$ cat src/rtl/op_latency_monitor.sv
// Per-channel ALU/memory latency monitor: checks done arrives exactly
// LAT_TABLE[op] cycles after start, reports violations, counts pass/err.
// Ports: clk, reset_n (sync, active-low), enable, clr_cnt,
//   start/op/done per channel in; viol_valid/viol_code/viol_op/viol_lat,
//   pass_cnt/err_cnt per channel out (channel c at slice c).
module op_latency_monitor #(
  parameter int NUM_CH  = 2,
  parameter int OP_W    = 4,
  parameter int CNT_W   = 5,
  parameter logic [(1<<OP_W)*CNT_W-1:0] LAT_TABLE = {
    5'd0, 5'd0, 5'd10, 5'd10, 5'd3, 5'd3, 5'd4, 5'd3,
    5'd1, 5'd1, 5'd1, 5'd1, 5'd1, 5'd1, 5'd1, 5'd0},
  parameter int TIMEOUT = 31,
  parameter int ERR_W   = 16
) (
  input  logic                    clk,
  input  logic                    reset_n,
  input  logic                    enable,
  input  logic                    clr_cnt,
  input  logic [NUM_CH-1:0]       start,
  input  logic [NUM_CH*OP_W-1:0]  op,
  input  logic [NUM_CH-1:0]       done,
  output logic [NUM_CH-1:0]       viol_valid,
  output logic [NUM_CH*3-1:0]     viol_code,
  output logic [NUM_CH*OP_W-1:0]  viol_op,
  output logic [NUM_CH*CNT_W-1:0] viol_lat,
  output logic [NUM_CH*ERR_W-1:0] pass_cnt,
  output logic [NUM_CH*ERR_W-1:0] err_cnt
);

  typedef enum logic [1:0] {IDLE, BUSY, LATE} state_t;

  localparam logic [CNT_W-1:0] TO  = CNT_W'(TIMEOUT);
  localparam logic [CNT_W-1:0] ONE = CNT_W'(1);

  for (genvar i = 0; i < (1 << OP_W); i++) begin : g_chk
    if (int'(LAT_TABLE[i*CNT_W +: CNT_W]) > TIMEOUT) begin : g_bad
      $error("LAT_TABLE entry exceeds TIMEOUT");
    end
  end

  for (genvar c = 0; c < NUM_CH; c++) begin : g_ch
    state_t           r_st;
    logic [CNT_W-1:0] r_cnt;
    logic [CNT_W-1:0] r_lat;
    logic [OP_W-1:0]  r_op;
    logic             r_vv;
    logic [2:0]       r_vcode;
    logic [OP_W-1:0]  r_vop;
    logic [CNT_W-1:0] r_vlat;
    logic [ERR_W-1:0] r_pass;
    logic [ERR_W-1:0] r_err;

    logic [OP_W-1:0]  w_op_in;
    logic [CNT_W-1:0] w_new_lat;
    logic [CNT_W-1:0] w_inc;
    logic             w_ontime;
    logic             w_pass;
    logic [2:0]       w_code;
    logic [OP_W-1:0]  w_eop;
    logic [CNT_W-1:0] w_elat;
    state_t           w_nst;
    logic [CNT_W-1:0] w_ncnt;
    logic [CNT_W-1:0] w_nlat;
    logic [OP_W-1:0]  w_nop;

    assign w_op_in   = op[c*OP_W +: OP_W];
    assign w_new_lat = LAT_TABLE[int'(w_op_in)*CNT_W +: CNT_W];
    assign w_inc     = (r_cnt == TO) ? r_cnt : r_cnt + ONE;
    assign w_ontime  = done[c] && (r_cnt == r_lat);

    always_comb begin
      w_pass = 1'b0;
      w_code = 3'd0;
      w_eop  = r_op;
      w_elat = r_cnt;
      w_nst  = r_st;
      w_ncnt = r_cnt;
      w_nlat = r_lat;
      w_nop  = r_op;
      unique case (r_st)
        IDLE: begin
          if (start[c]) begin
            if (w_new_lat != '0) begin
              w_nst  = BUSY;
              w_nop  = w_op_in;
              w_nlat = w_new_lat;
              w_ncnt = ONE;
            end
          end else if (done[c]) begin
            w_code = 3'd5;
            w_eop  = '0;
            w_elat = '0;
          end
        end
        BUSY, LATE: begin
          if (start[c]) begin
            // restart: either clean back-to-back or overlap on old op
            if (r_st == BUSY && w_ontime) w_pass = 1'b1;
            else                          w_code = 3'd4;
            if (w_new_lat != '0) begin
              w_nst  = BUSY;
              w_nop  = w_op_in;
              w_nlat = w_new_lat;
              w_ncnt = ONE;
            end else begin
              w_nst  = IDLE;
              w_ncnt = '0;
            end
          end else if (r_st == BUSY) begin
            if (done[c]) begin
              if (r_cnt == r_lat) w_pass = 1'b1;
              else                w_code = 3'd1;
              w_nst  = IDLE;
              w_ncnt = '0;
            end else if (r_cnt == r_lat) begin
              w_code = 3'd2;
              w_elat = r_lat;
              w_nst  = LATE;
              w_ncnt = w_inc;
            end else begin
              w_ncnt = w_inc;
            end
          end else begin
            // late already reported; a later done closes silently
            if (done[c]) begin
              w_nst  = IDLE;
              w_ncnt = '0;
            end else if (r_cnt == TO) begin
              w_code = 3'd3;
              w_nst  = IDLE;
              w_ncnt = '0;
            end else begin
              w_ncnt = w_inc;
            end
          end
        end
        default: begin
          w_nst  = IDLE;
          w_ncnt = '0;
        end
      endcase
    end

    always_ff @(posedge clk) begin
      if (!reset_n) begin
        r_st    <= IDLE;
        r_cnt   <= '0;
        r_lat   <= '0;
        r_op    <= '0;
        r_vv    <= 1'b0;
        r_vcode <= '0;
        r_vop   <= '0;
        r_vlat  <= '0;
        r_pass  <= '0;
        r_err   <= '0;
      end else begin
        r_vv    <= 1'b0;
        r_vcode <= '0;
        r_vop   <= '0;
        r_vlat  <= '0;
        if (!enable) begin
          r_st  <= IDLE;
          r_cnt <= '0;
        end else begin
          r_st  <= w_nst;
          r_cnt <= w_ncnt;
          r_lat <= w_nlat;
          r_op  <= w_nop;
          if (w_code != 3'd0) begin
            r_vv    <= 1'b1;
            r_vcode <= w_code;
            r_vop   <= w_eop;
            r_vlat  <= w_elat;
          end
        end
        if (clr_cnt) begin
          r_pass <= '0;
          r_err  <= '0;
        end else if (enable) begin
          if (w_pass && !(&r_pass))          r_pass <= r_pass + 1'b1;
          if (w_code != 3'd0 && !(&r_err))   r_err  <= r_err + 1'b1;
        end
      end
    end

    assign viol_valid[c]               = r_vv;
    assign viol_code[c*3 +: 3]         = r_vcode;
    assign viol_op[c*OP_W +: OP_W]     = r_vop;
    assign viol_lat[c*CNT_W +: CNT_W]  = r_vlat;
    assign pass_cnt[c*ERR_W +: ERR_W]  = r_pass;
    assign err_cnt[c*ERR_W +: ERR_W]   = r_err;
  end

endmodule

$ cat config.mk
export PLATFORM = ihp-sg13g2
export DESIGN_NAME = op_latency_monitor
export DESIGN_NICKNAME = d
export VERILOG_FILES = /design/src/rtl/op_latency_monitor.sv
export SDC_FILE = /design/constraint.sdc
export NUM_CORES = 1
export LEC_CHECK = 0
export BUFFER_PORTS_ARGS = -buffer_cell sg13g2_buf_2
export CORE_MARGIN = 24
export CORE_UTILIZATION = 52
export DETAILED_ROUTE_END_ITERATION = 10
export MAX_ROUTING_LAYER = Metal4
export PLACE_DENSITY = 0.83
export SYNTH_ARGS = -nofsm -noshare
export SYNTH_HDL_FRONTEND = slang
export SYNTH_SLANG_ARGS = --single-unit
$ cat constraint.sdc
create_clock -name clk -period 1.37 [get_ports clk]
set_input_delay 0.2055 -clock clk [delete_from_list [all_inputs] [get_ports clk]]
set_output_delay 0.2055 -clock clk [all_outputs]
set_load 0.1 [all_outputs]
==> flow_summary.json, run 1 <==
{
  "end_kind": "flop",
  "final.period_utilization_pct": 102,
  "clockRootBuffer": "sg13g2_buf_8",
  "via_count_of_the_first_global_routing_pass": 5657,
  "post_cts_hold_buffer_count": 0,
  "failing_checks": "max-fanout violations, negative setup slack",
  "max-slew-margin-rel_pct": 86.4,
  "rsz0062_at_grt": "true",
  "drv_slew": 0,
  "crit_path_max_fanout": 5,
  "timing.fmax_ghz": 0.714,
  "ant_nets": 0,
  "ff2ff_path_depth": 10,
  "worst_ep_required_time_ps": 1620,
  "grt_max_degree": 17,
  "grt_first_pass_wirelength_um": 35900,
  "synth_area_per_cell_sq_um": 16.5,
  "outcome": "finished with violations",
  "gp_congestion": 0.652,
  "synth_area_sq_mm": 0.0115,
  "final_worst_setup_slack_ps": -29.7,
  "powerDensity_mw_per_mm2": 636,
  "timing.clock.skew_ps": 9.56,
  "arrival_ps": 1650,
  "io_buffer_count": 105,
  "min-delay-path-class": "primary input to flop",
  "place.detailed.hpwl_um": 17000,
  "r2r_setup_slack_ps": -30,
  "maxCapViolCount": 0,
  "post_route_cells_drive_above_1_share_pct": 26.6,
  "core.rowCount": 38,
  "tritoncts_clock_tree": "built",
  "post-layout-total-power_w": 0.0101,
  "drt-total-wl_um": 24000,
  "pre_cts_slack_ps": -84.7,
  "tapcell.inserted": 0,
  "grtUsagemetal4_pct": 0.0683,
  "worstReg2RegEnd": "g_ch[1].r_vop[1]",
  "floorplan.die_area_sq_mm": 0.0387,
  "synth_seq_area_share_pct": 51.1,
  "grt_antenna_before_repair": 0,
  "clk-insertion-delay-late_ps": 370,
  "timing_worst_slew_pin_value_ps": 341,
  "diodes": 0,
  "cts.sinks": 120,
  "setup_crit_path_kind": "flop to flop",
  "global_route_metal2_usage_pct": 20.6,
  "clkTransAtPathRegs_ps": 20,
  "final_hold_viol_count": 0,
  "grt_most_used_layer": "Metal2",
  "period_needed_ps": 1400,
  "dominantRegCellSynth": "sg13g2_dfrbpq_1",
  "globalRouteOverflowTotal": 0,
  "crit-reg2reg-launch": "g_ch[1].r_cnt[1]",
  "flow.area_growth_from_synthesis_pct": 38.5,
  "num_vias": 5845,
  "core_region_area_sq_mm": 0.0213,
  "finish.net_count": 1081,
  "groute.layer.metal3.usage_pct": 12.0,
  "synth-seq-cells": 120,
  "wl_per_cell_um": 22.3,
  "synth_warnings": 1,
  "timing.critical_path.from_type": "flop",
  "fanout_violations": 1,
  "cts_max_level": 5,
  "cells_after_synthesis": 699,
  "design.portCount": 106,
  "vdd_drop_max_mv": 37.7,
  "drt_iter0_drc": 222,
  "start_util_pct": 54.0,
  "critPathLaunch": "g_ch[1].r_cnt[1]",
  "floorplan.die.height_um": 197,
  "synthDistinctLibCells": 38,
  "detail_route.vias_per_cell": 5.43,
  "drt_pass1_iterations": 5,
  "fp.dieW_um": 197,
  "crit_end": "g_ch[1].r_vop[1]",
  "report.final.setup_viol": 16,
  "grt.total_usage_pct": 11.0,
  "power_leakage_nw": 456,
  "drc": 0,
  "cts-buffers-inserted": 49,
  "cts-root-to-sink-buffers": 3
}
[sequential cells by signal, indices dropped and copies added, names as in the netlist]
| register | flops |
|---|---|
| g_ch.r_lat | 8 |
| g_ch.r_vop | 8 |
| g_ch.r_cnt | 10 |
| g_ch.r_pass | 32 |
| g_ch.r_vv | 2 |
| g_ch.r_op | 8 |
| g_ch.r_st | 4 |
| g_ch.r_vcode | 6 |
| g_ch.r_vlat | 10 |
| g_ch.r_err | 32 |
[placed cells by master, fill, tap and decap left out, types with 38 or more instances in the layout]
master	count
sg13g2_buf_2	120
sg13g2_buf_1	118
sg13g2_nand3_1	38
sg13g2_dfrbpq_2	53
sg13g2_and2_1	43
sg13g2_a21oi_1	43
sg13g2_tiehi	120
sg13g2_nand2_1	46
sg13g2_dfrbpq_1	67
sg13g2_nor2_1	68
[power breakdown]
part	internal [W]	switching, W
registers	0.00480	0.0000144
logic	0.000166	0.000281
clock network	0.00351	0.00136
[timing repair]
item / 4_1_cts / 5_1_grt
endpoints found under the setup margin: 27 / 77
pin swaps: 6 / 57
setup buffers: 13 / 25
gates resized for setup: 9 / 58
[cell usage after synthesis (all sizes together), types with 11 or more instances]
library cell / number / area, sq um
nand4: 14 / 152
and4: 11 / 160
nor3: 34 / 330
xor2: 19 / 276
nand2: 53 / 388
o21ai: 32 / 290
nor2: 80 / 588
nor2b: 27 / 249
a21oi: 50 / 464
nand3: 38 / 345
and2: 44 / 401
buf: 45 / 490
inv: 29 / 158
xnor2: 29 / 421
dfrbpq: 120 / 5880
[critical path, cell delays in order, from the launching register on]
cell and delay (ps):
sg13g2_dfrbpq_2 190, sg13g2_xor2_1 110, sg13g2_nor3_2 140, sg13g2_buf_2 130, sg13g2_a21oi_2 60, sg13g2_nor3_2 170
sg13g2_buf_1 130, sg13g2_a221oi_1 80, sg13g2_buf_2 120, sg13g2_buf_8 90, sg13g2_and2_1 70
[kinds of logic (layout without fill, tap and decap cells)]
logic type             Yosys count  count (layout)  synth area share (%)
other                            1             120                0.0631
AO/OA/AOI/OAI                  100             100                  8.56
flip-flops                     120             120                  51.1
buffers and inverters           74             332                  5.63
XOR/XNOR                        48              48                  6.05
AND/OR/NAND/NOR                348             348                  27.4
multiplexers                     8               8                  1.26
[routing by layer]
| layer | vias up | wire (um) |
|---|---|---|
| Metal5 | - | 0 |
| Metal4 | 0 | 945 |
| Metal3 | 171 | 9660 |
| Metal2 | 2581 | 13400 |
| Metal1 | 3093 | - |
[per-stage QoR]
| step | cell area, sq um | hold slack [ps] | utilization [%] | setup TNS (ps) | cells |
|---|---|---|---|---|---|
| after floorplan | 12500 | 254 | - | -458 | 818 |
| after global placement | 13700 | 263 | 64.4 | -33.6 | 978 |
| after detailed placement | 13700 | 264 | 64.4 | -983 | 978 |
| after CTS | 15500 | 47.2 | 72.5 | -138 | 1053 |
| after global routing | 15900 | 58.4 | 74.8 | -3310 | 1076 |
| final | 15900 | 73.6 | 74.8 | -316 | 1076 |
[area by class of cell]
| class | instances | area, sq um |
|---|---|---|
| Tie cell | 120 | 871 |
| Multi-Input combinational cell | 504 | 5230 |
| Clock buffer | 54 | 1540 |
| Timing Repair Buffer | 241 | 2120 |
| Clock inverter | 8 | 43.5 |
| Inverter | 29 | 158 |
| Sequential cell | 120 | 5970 |
| Fill cell | 896 | 5370 |
[worst min-delay path by stage]
| stage | from | endpoint | slack (ps) | cells past startpoint |
|---|---|---|---|---|
| after floorplan | g_ch[0].r_op[0] | g_ch[0].r_vop[0] | 250 | 1 |
| after global placement | g_ch[0].r_op[1] | g_ch[0].r_vop[1] | 260 | 1 |
| after detailed placement | g_ch[0].r_op[1] | g_ch[0].r_vop[1] | 260 | 1 |
| after CTS | start[0] | g_ch[0].r_vcode[0] | 50 | 3 |
| after global routing | start[0] | g_ch[0].r_vcode[0] | 60 | 3 |
| final | start[0] | g_ch[0].r_vcode[0] | 70 | 3 |
Power figures use the tool's default switching activity.
==> run 2: changes to the inputs <==
--- a/config.mk
+++ b/config.mk
@@ -7,7 +7,8 @@
 export LEC_CHECK = 0
 export BUFFER_PORTS_ARGS = -buffer_cell sg13g2_buf_2
-export CORE_MARGIN = 24
+export CORE_MARGIN = 20
 export CORE_UTILIZATION = 52
 export DETAILED_ROUTE_END_ITERATION = 10
+export GPL_ROUTABILITY_DRIVEN = 0
 export MAX_ROUTING_LAYER = Metal4
 export PLACE_DENSITY = 0.83
==> constraint.sdc (replaced) <==
create_clock -name clk -period 1.37 [get_ports clk]
set_input_delay 0.274 -clock clk [delete_from_list [all_inputs] [get_ports clk]]
set_output_delay 0.274 -clock clk [all_outputs]
set_load 0.1 [all_outputs]
==> run 2 against run 1 <==
Against the previous run: the run still ends with max-fanout violations, negative setup slack unresolved; flip-flop and latch count unchanged; total power increased by 0.64%; die area decreased by 8.0%; combinational power decreased by 1%; via count decreased by 0.50%; routed wire length increased by 0.55%; maximum frequency decreased by 7.3%; cell count increased by 1.1%; clock-buffer cell count unchanged; critical path depth increased by 1; global-route usage increased by 1.0 points; core utilization increased by 0.34 points; critical path type unchanged; largest power group unchanged.
==> flow_summary.json, run 2 (same netlist as run 1, synthesis figures left out) <==
{
  "outcome": "finished with violations",
  "failing_checks": "max-fanout violations, negative setup slack",
  "worstReg2RegEnd": "g_ch[0].r_pass[7]",
  "final_cell_mix": "sg13g2_buf_1 (125), sg13g2_buf_2 (121), sg13g2_tiehi (120), sg13g2_nor2_1 (71), sg13g2_dfrbpq_1 (67)",
  "floorplan.die.height_um": 189,
  "drt-total-wl_um": 24100,
  "core.rowCount": 38,
  "drt_iter0_drc": 332,
  "ant_nets": 0,
  "grt_max_degree": 17,
  "cts-root-to-sink-buffers": 3,
  "grt_first_pass_wirelength_um": 36300,
  "clk-insertion-delay-late_ps": 380,
  "placed_cells_incl_taps": 981,
  "grt.total_usage_pct": 12.0,
  "post_route_cells_drive_above_1_share_pct": 26.0,
  "cts.sinks": 120,
  "detail_route.vias_per_cell": 5.35,
  "flow.area_growth_from_synthesis_pct": 39.1,
  "hold_path.startpoint": "reset_n",
  "crit_path_max_fanout": 3,
  "min-delay-path-class": "primary input to flop",
  "rsz0062_at_grt": "true",
  "diodes": 0,
  "ff2ff_path_depth": 11,
  "core_region_area_sq_mm": 0.0213,
  "drt_pass1_iterations": 4,
  "fin_hold_ws_ps": 109,
  "fp.dieW_um": 189,
  "final_worst_setup_slack_ps": -140,
  "clkTransAtPathRegs_ps": 30,
  "grt_antenna_before_repair": 0,
  "report.final.setup_viol": 19,
  "finish.net_count": 1093,
  "max-slew-margin-rel_pct": 87.1,
  "fin_setup_tns_ps": -598,
  "place.detailed.hpwl_um": 16500,
  "clockRootBuffer": "sg13g2_buf_8",
  "io_buffer_count": 105,
  "worst_ep_required_time_ps": 1620,
  "cts-buffers-inserted": 49,
  "final_hold_viol_count": 0,
  "timing.hold.worst_endpoint": "g_ch[0].r_lat[1]",
  "powerDensity_mw_per_mm2": 637,
  "timing.fmax_ghz": 0.662,
  "power_leakage_nw": 455,
  "layout.core_utilization_pct": 75.1,
  "crit-reg2reg-launch": "g_ch[0].r_cnt[0]",
  "final.period_utilization_pct": 110,
  "timing.critical_path.from_type": "flop",
  "post_cts_hold_buffer_count": 0,
  "tapcell.inserted": 0,
  "timing.clock.skew_ps": 30.2,
  "fanout_violations": 1,
  "start_util_pct": 54.0,
  "num_vias": 5816,
  "drv_slew": 0,
  "largest_registers_ranked_by_flip_flop_count": "g_ch.r_err: 32 flops, g_ch.r_pass: 32 flops",
  "globalRouteOverflowTotal": 0,
  "wl_per_cell_um": 22.2,
  "layout_commonest_cell": "sg13g2_buf_1",
  "design.portCount": 106,
  "via_count_of_the_first_global_routing_pass": 5744,
  "setup_crit_path_kind": "flop to flop",
  "timing_worst_slew_pin_value_ps": 323,
  "arrival_ps": 1760,
  "floorplan.die_area_sq_mm": 0.0356,
  "r2r_setup_slack_ps": -140,
  "cts_max_level": 5,
  "period_needed_ps": 1510,
  "end_kind": "flop",
  "hold_depth": 2,
  "tritoncts_clock_tree": "built",
  "stdcell_count": 1088,
  "drc": 0,
  "post-layout-total-power_w": 0.0102,
  "maxCapViolCount": 0,
  "vdd_drop_max_mv": 8.84
}
-- run 2: cell count changes in the layout (fill, tap and decap cells not counted), moves of 2 or more --
cell	change
sg13g2_buf_1	+7
sg13g2_buf_8	+5
sg13g2_nand2_1	+4
sg13g2_nand2_2	-4
sg13g2_nor2_1	+3
sg13g2_nor2_2	-3
sg13g2_buf_16	-2
-- run 2: power breakdown --
part           internal (W)  switching (W)
sequential          0.00480      0.0000149
combinational      0.000168       0.000274
clock               0.00351        0.00142
total               0.00848        0.00171
-- run 2: worst max-delay path by stage --
stage                      start                end  depth (start not counted)  slack [ps]
6_report        g_ch[0].r_cnt[0]  g_ch[0].r_pass[7]                         11        -140
5_1_grt        g_ch[0].r_pass[3]  g_ch[0].r_pass[7]                          9        -230
4_1_cts         g_ch[1].r_cnt[1]   g_ch[1].r_err[3]                          9         -40
3_5_place_dp            start[1]  g_ch[1].r_err[12]                          9         -90
3_3_place_gp    g_ch[1].r_cnt[0]   g_ch[1].r_err[1]                          8         -90
2_1_floorplan   g_ch[1].r_cnt[0]   g_ch[1].r_err[8]                         12         -60
-- run 2: what timing repair did --
| action | CTS | global route |
|---|---|---|
| resized for setup | 18 | 48 |
| setup endpoints to repair | 35 | 73 |
| pin swaps | 23 | 36 |
| setup buffers | 22 | 25 |
-- run 2: critical path, cell delays in order, from the launching register on --
cell             delay (ps)
sg13g2_dfrbpq_1         190
sg13g2_buf_1             80
sg13g2_xor2_1           100
sg13g2_or2_1            120
sg13g2_buf_1            100
sg13g2_or2_1            160
sg13g2_nor3_2           190
sg13g2_buf_1            130
sg13g2_buf_1             80
sg13g2_buf_1             80
sg13g2_xnor2_1           80
sg13g2_nor2_1            80
-- run 2: per-layer routing --
| layer | vias to the layer above | routed length, um | GRT usage, % |
|---|---|---|---|
| Metal1 | 3099 | - | - |
| Metal2 | 2590 | 13800 | 22.3 |
| Metal3 | 127 | 9790 | 13.2 |
| Metal4 | 0 | 556 | 0.112 |
| Metal5 | - | 0 | - |
-- run 2: layout make-up --
| cell class | count | area, sq um |
|---|---|---|
| flip-flops and latches | 120 | 5970 |
| fillers | 868 | 5290 |
| multi-input cells | 504 | 5200 |
| repair buffers | 253 | 2220 |
| clock buffers | 54 | 1540 |
| tie cells | 120 | 871 |
| inverters | 29 | 158 |
| clock inverters | 8 | 43.5 |
-- run 2: stage by stage --
| step | area, sq um | setup WS, ps |
|---|---|---|
| global placement | 13800 | -85.3 |
| CTS | 15600 | -37.5 |
| finish | 16000 | -140 |
| detailed placement | 13800 | -92.7 |
| global route | 16000 | -227 |
| floorplan | 12500 | -55.3 |
==> run 3: changes to the inputs <==
- SETUP_SLACK_MARGIN: not set -> 0.02
==> run 3 against run 2 <==
Against the previous run: the flow still finishes with violations (max-fanout violations, negative setup slack); worst hold slack improved by 44 ps; die area did not move; combinational power rose by 4%; global-route usage rose by 0.28 points; register-to-register slack barely moved; critical path type unchanged; critical endpoint is now g_ch[1].r_err[11].
==> flow_summary.json, run 3 (same netlist as run 1, synthesis figures left out) <==
{
  "outcome": "finished with violations",
  "failing_checks": "max-fanout violations, negative setup slack",
  "cts.sinks": 120,
  "io_buffer_count": 105,
  "worst_ep_required_time_ps": 1610,
  "grtUsagemetal4_pct": 0.186,
  "powerDensity_mw_per_mm2": 635,
  "floorplan.die.height_um": 189,
  "drt_pass1_iterations": 5,
  "finish.net_count": 1075,
  "final_cell_mix": "sg13g2_buf_2 (126), sg13g2_tiehi (120), sg13g2_buf_1 (102), sg13g2_dfrbpq_1 (70), sg13g2_nor2_1 (67)",
  "drt-total-wl_um": 24500,
  "start_util_pct": 54.0,
  "report.final.setup_viol": 42,
  "metal3_length_um": 9460,
  "timing.clock.skew_ps": 9.91,
  "drt_iter0_drc": 429,
  "clkTransAtPathRegs_ps": 20,
  "place.detailed.hpwl_um": 16800,
  "sequentialPowerShare_pct": 47.5,
  "arrival_ps": 1730,
  "rsz0062_at_grt": "true",
  "metal4WireLength_um": 1190,
  "grt_first_pass_wirelength_um": 37000,
  "tapcell.inserted": 0,
  "final_worst_setup_slack_ps": -127,
  "cp_slowest_stage_delay_ps": 190,
  "stdcell_count": 1069,
  "layout_commonest_cell": "sg13g2_buf_2",
  "fin_setup_tns_ps": -2560,
  "cts-buffers-inserted": 49,
  "placed_cells_incl_taps": 969,
  "fanout_violations": 1,
  "power_switching_share_pct": 16.4,
  "pre_cts_slack_ps": -145,
  "max-slew-margin-rel_pct": 89.3,
  "core_region_area_sq_mm": 0.0213,
  "grt_antenna_before_repair": 0,
  "detail_route.vias_per_cell": 5.45,
  "clk-insertion-delay-late_ps": 370,
  "diodes": 0,
  "critical_path.cell_chain": "xor2_1, nor3_2, buf_2, a22oi_1, nand2b_2, buf_2, a21oi_2, buf_1, nand3_1, a21oi_1",
  "final.period_utilization_pct": 109,
  "end_kind": "flop",
  "cp_num_buf_inv": 3,
  "final_hold_viol_count": 0,
  "internal-power_w": 0.00848,
  "post_cts_hold_buffer_count": 0,
  "setup_crit_path_kind": "flop to flop",
  "comb_power_share_pct": 4.5,
  "core.rowCount": 38,
  "timing.fmax_ghz": 0.668,
  "tritoncts_clock_tree": "built",
  "design.portCount": 106,
  "wl_per_cell_um": 22.9,
  "largest_registers_ranked_by_flip_flop_count": "g_ch.r_err: 32 flops, g_ch.r_pass: 32 flops",
  "power_leakage_nw": 450,
  "post_route_cells_drive_above_1_share_pct": 28.3,
  "groute.layer.metal3.usage_pct": 12.3,
  "switching_component_of_the_power_w": 0.00167,
  "drc": 0,
  "ant_nets": 0,
  "critical_path.top_delay_family": "simple AND/OR/NAND/NOR gates",
  "metal2_length_um": 13900,
  "period_needed_ps": 1500,
  "clockRootBuffer": "sg13g2_buf_8",
  "share_clk_of_total_power_pct": 48.0,
  "fp.dieW_um": 189,
  "cts_max_level": 5,
  "timing.critical_path.slowest_stage_cell": "sg13g2_dfrbpq_2",
  "num_vias": 5826,
  "global_route_metal2_usage_pct": 24.3,
  "timing.critical_path.from_type": "flop",
  "globalRouteOverflowTotal": 0,
  "crit_path_max_fanout": 7,
  "path_common_cell": "sg13g2_buf_2",
  "maxCapViolCount": 0,
  "timing_worst_slew_pin_value_ps": 267,
  "min-delay-path-class": "primary input to flop",
  "flow.area_growth_from_synthesis_pct": 38.8,
  "cts-root-to-sink-buffers": 3,
  "drv_slew": 0,
  "grt_most_used_layer": "Metal2",
  "floorplan.die_area_sq_mm": 0.0356,
  "grt.total_usage_pct": 12.3,
  "via_count_of_the_first_global_routing_pass": 5725,
  "vdd_drop_max_mv": 20.5,
  "grt_max_degree": 17
}
## run 3: final cells by class
type / instances / area (sq um)
Sequential cell: 120 / 5970
Fill cell: 914 / 5330
Multi-Input combinational cell: 504 / 5290
Timing Repair Buffer: 235 / 2120
Clock buffer: 53 / 1530
Tie cell: 120 / 871
Inverter: 29 / 158
Clock inverter: 8 / 43.5
## run 3: worst reg2reg max path, delay by kind of cell (launching register included)
family,cells,stage delay (ps)
buffers and inverters,3,360
xor gates and xnor gates,1,120
DFF,1,190
AOI/OAI and AO/OA,3,320
and+or+nand+nor,3,390
## run 3: worst paths after layout
path,from,slack (ps),cells past startpoint,endpoint
setup / recovery,g_ch[1].r_cnt[0],-130,10,g_ch[1].r_err[11]
setup reg to reg,g_ch[1].r_cnt[0],-130,10,g_ch[1].r_err[11]
hold / removal,op[1],150,4,g_ch[0].r_lat[3]
hold reg to reg,g_ch[1].r_op[2],270,1,g_ch[1].r_vop[2]
## run 3: stage by stage
step	hold slack, ps	instance area, sq um	total power, W	utilization, %
after detailed placement	268	13700	0.00523	64.3
after global placement	263	13700	0.00522	64.3
after floorplan	254	12500	0.00513	-
final	153	16000	0.0101	75.0
after CTS	133	15700	0.0101	73.5
after global routing	156	16000	0.0104	75.0
## run 3: power groups by stage
| stage | registers [W] | logic, W | clock network (W) |
|---|---|---|---|
| after floorplan | 0.00487 | 0.000258 | 0 |
| after global placement | 0.00485 | 0.000373 | 0 |
| after detailed placement | 0.00485 | 0.000379 | 0 |
| after CTS | 0.00481 | 0.000421 | 0.00491 |
| after global routing | 0.00482 | 0.000501 | 0.00509 |
| final | 0.00482 | 0.000460 | 0.00487 |
## run 3: per-layer routing
layer | share of wire [%] | vias up
Metal1 | - | 3062
Metal2 | 57 | 2557
Metal4 | 4.9 | 0
Metal5 | 0 | -
Metal3 | 39 | 207
## run 3: timing repair
action | 4_1_cts | 5_1_grt
gates resized for setup | 43 | 39
setup buffers | 18 | 28
gates cloned | 0 | 0
pin swaps | 28 | 62
endpoints found under the setup margin | 57 | 83
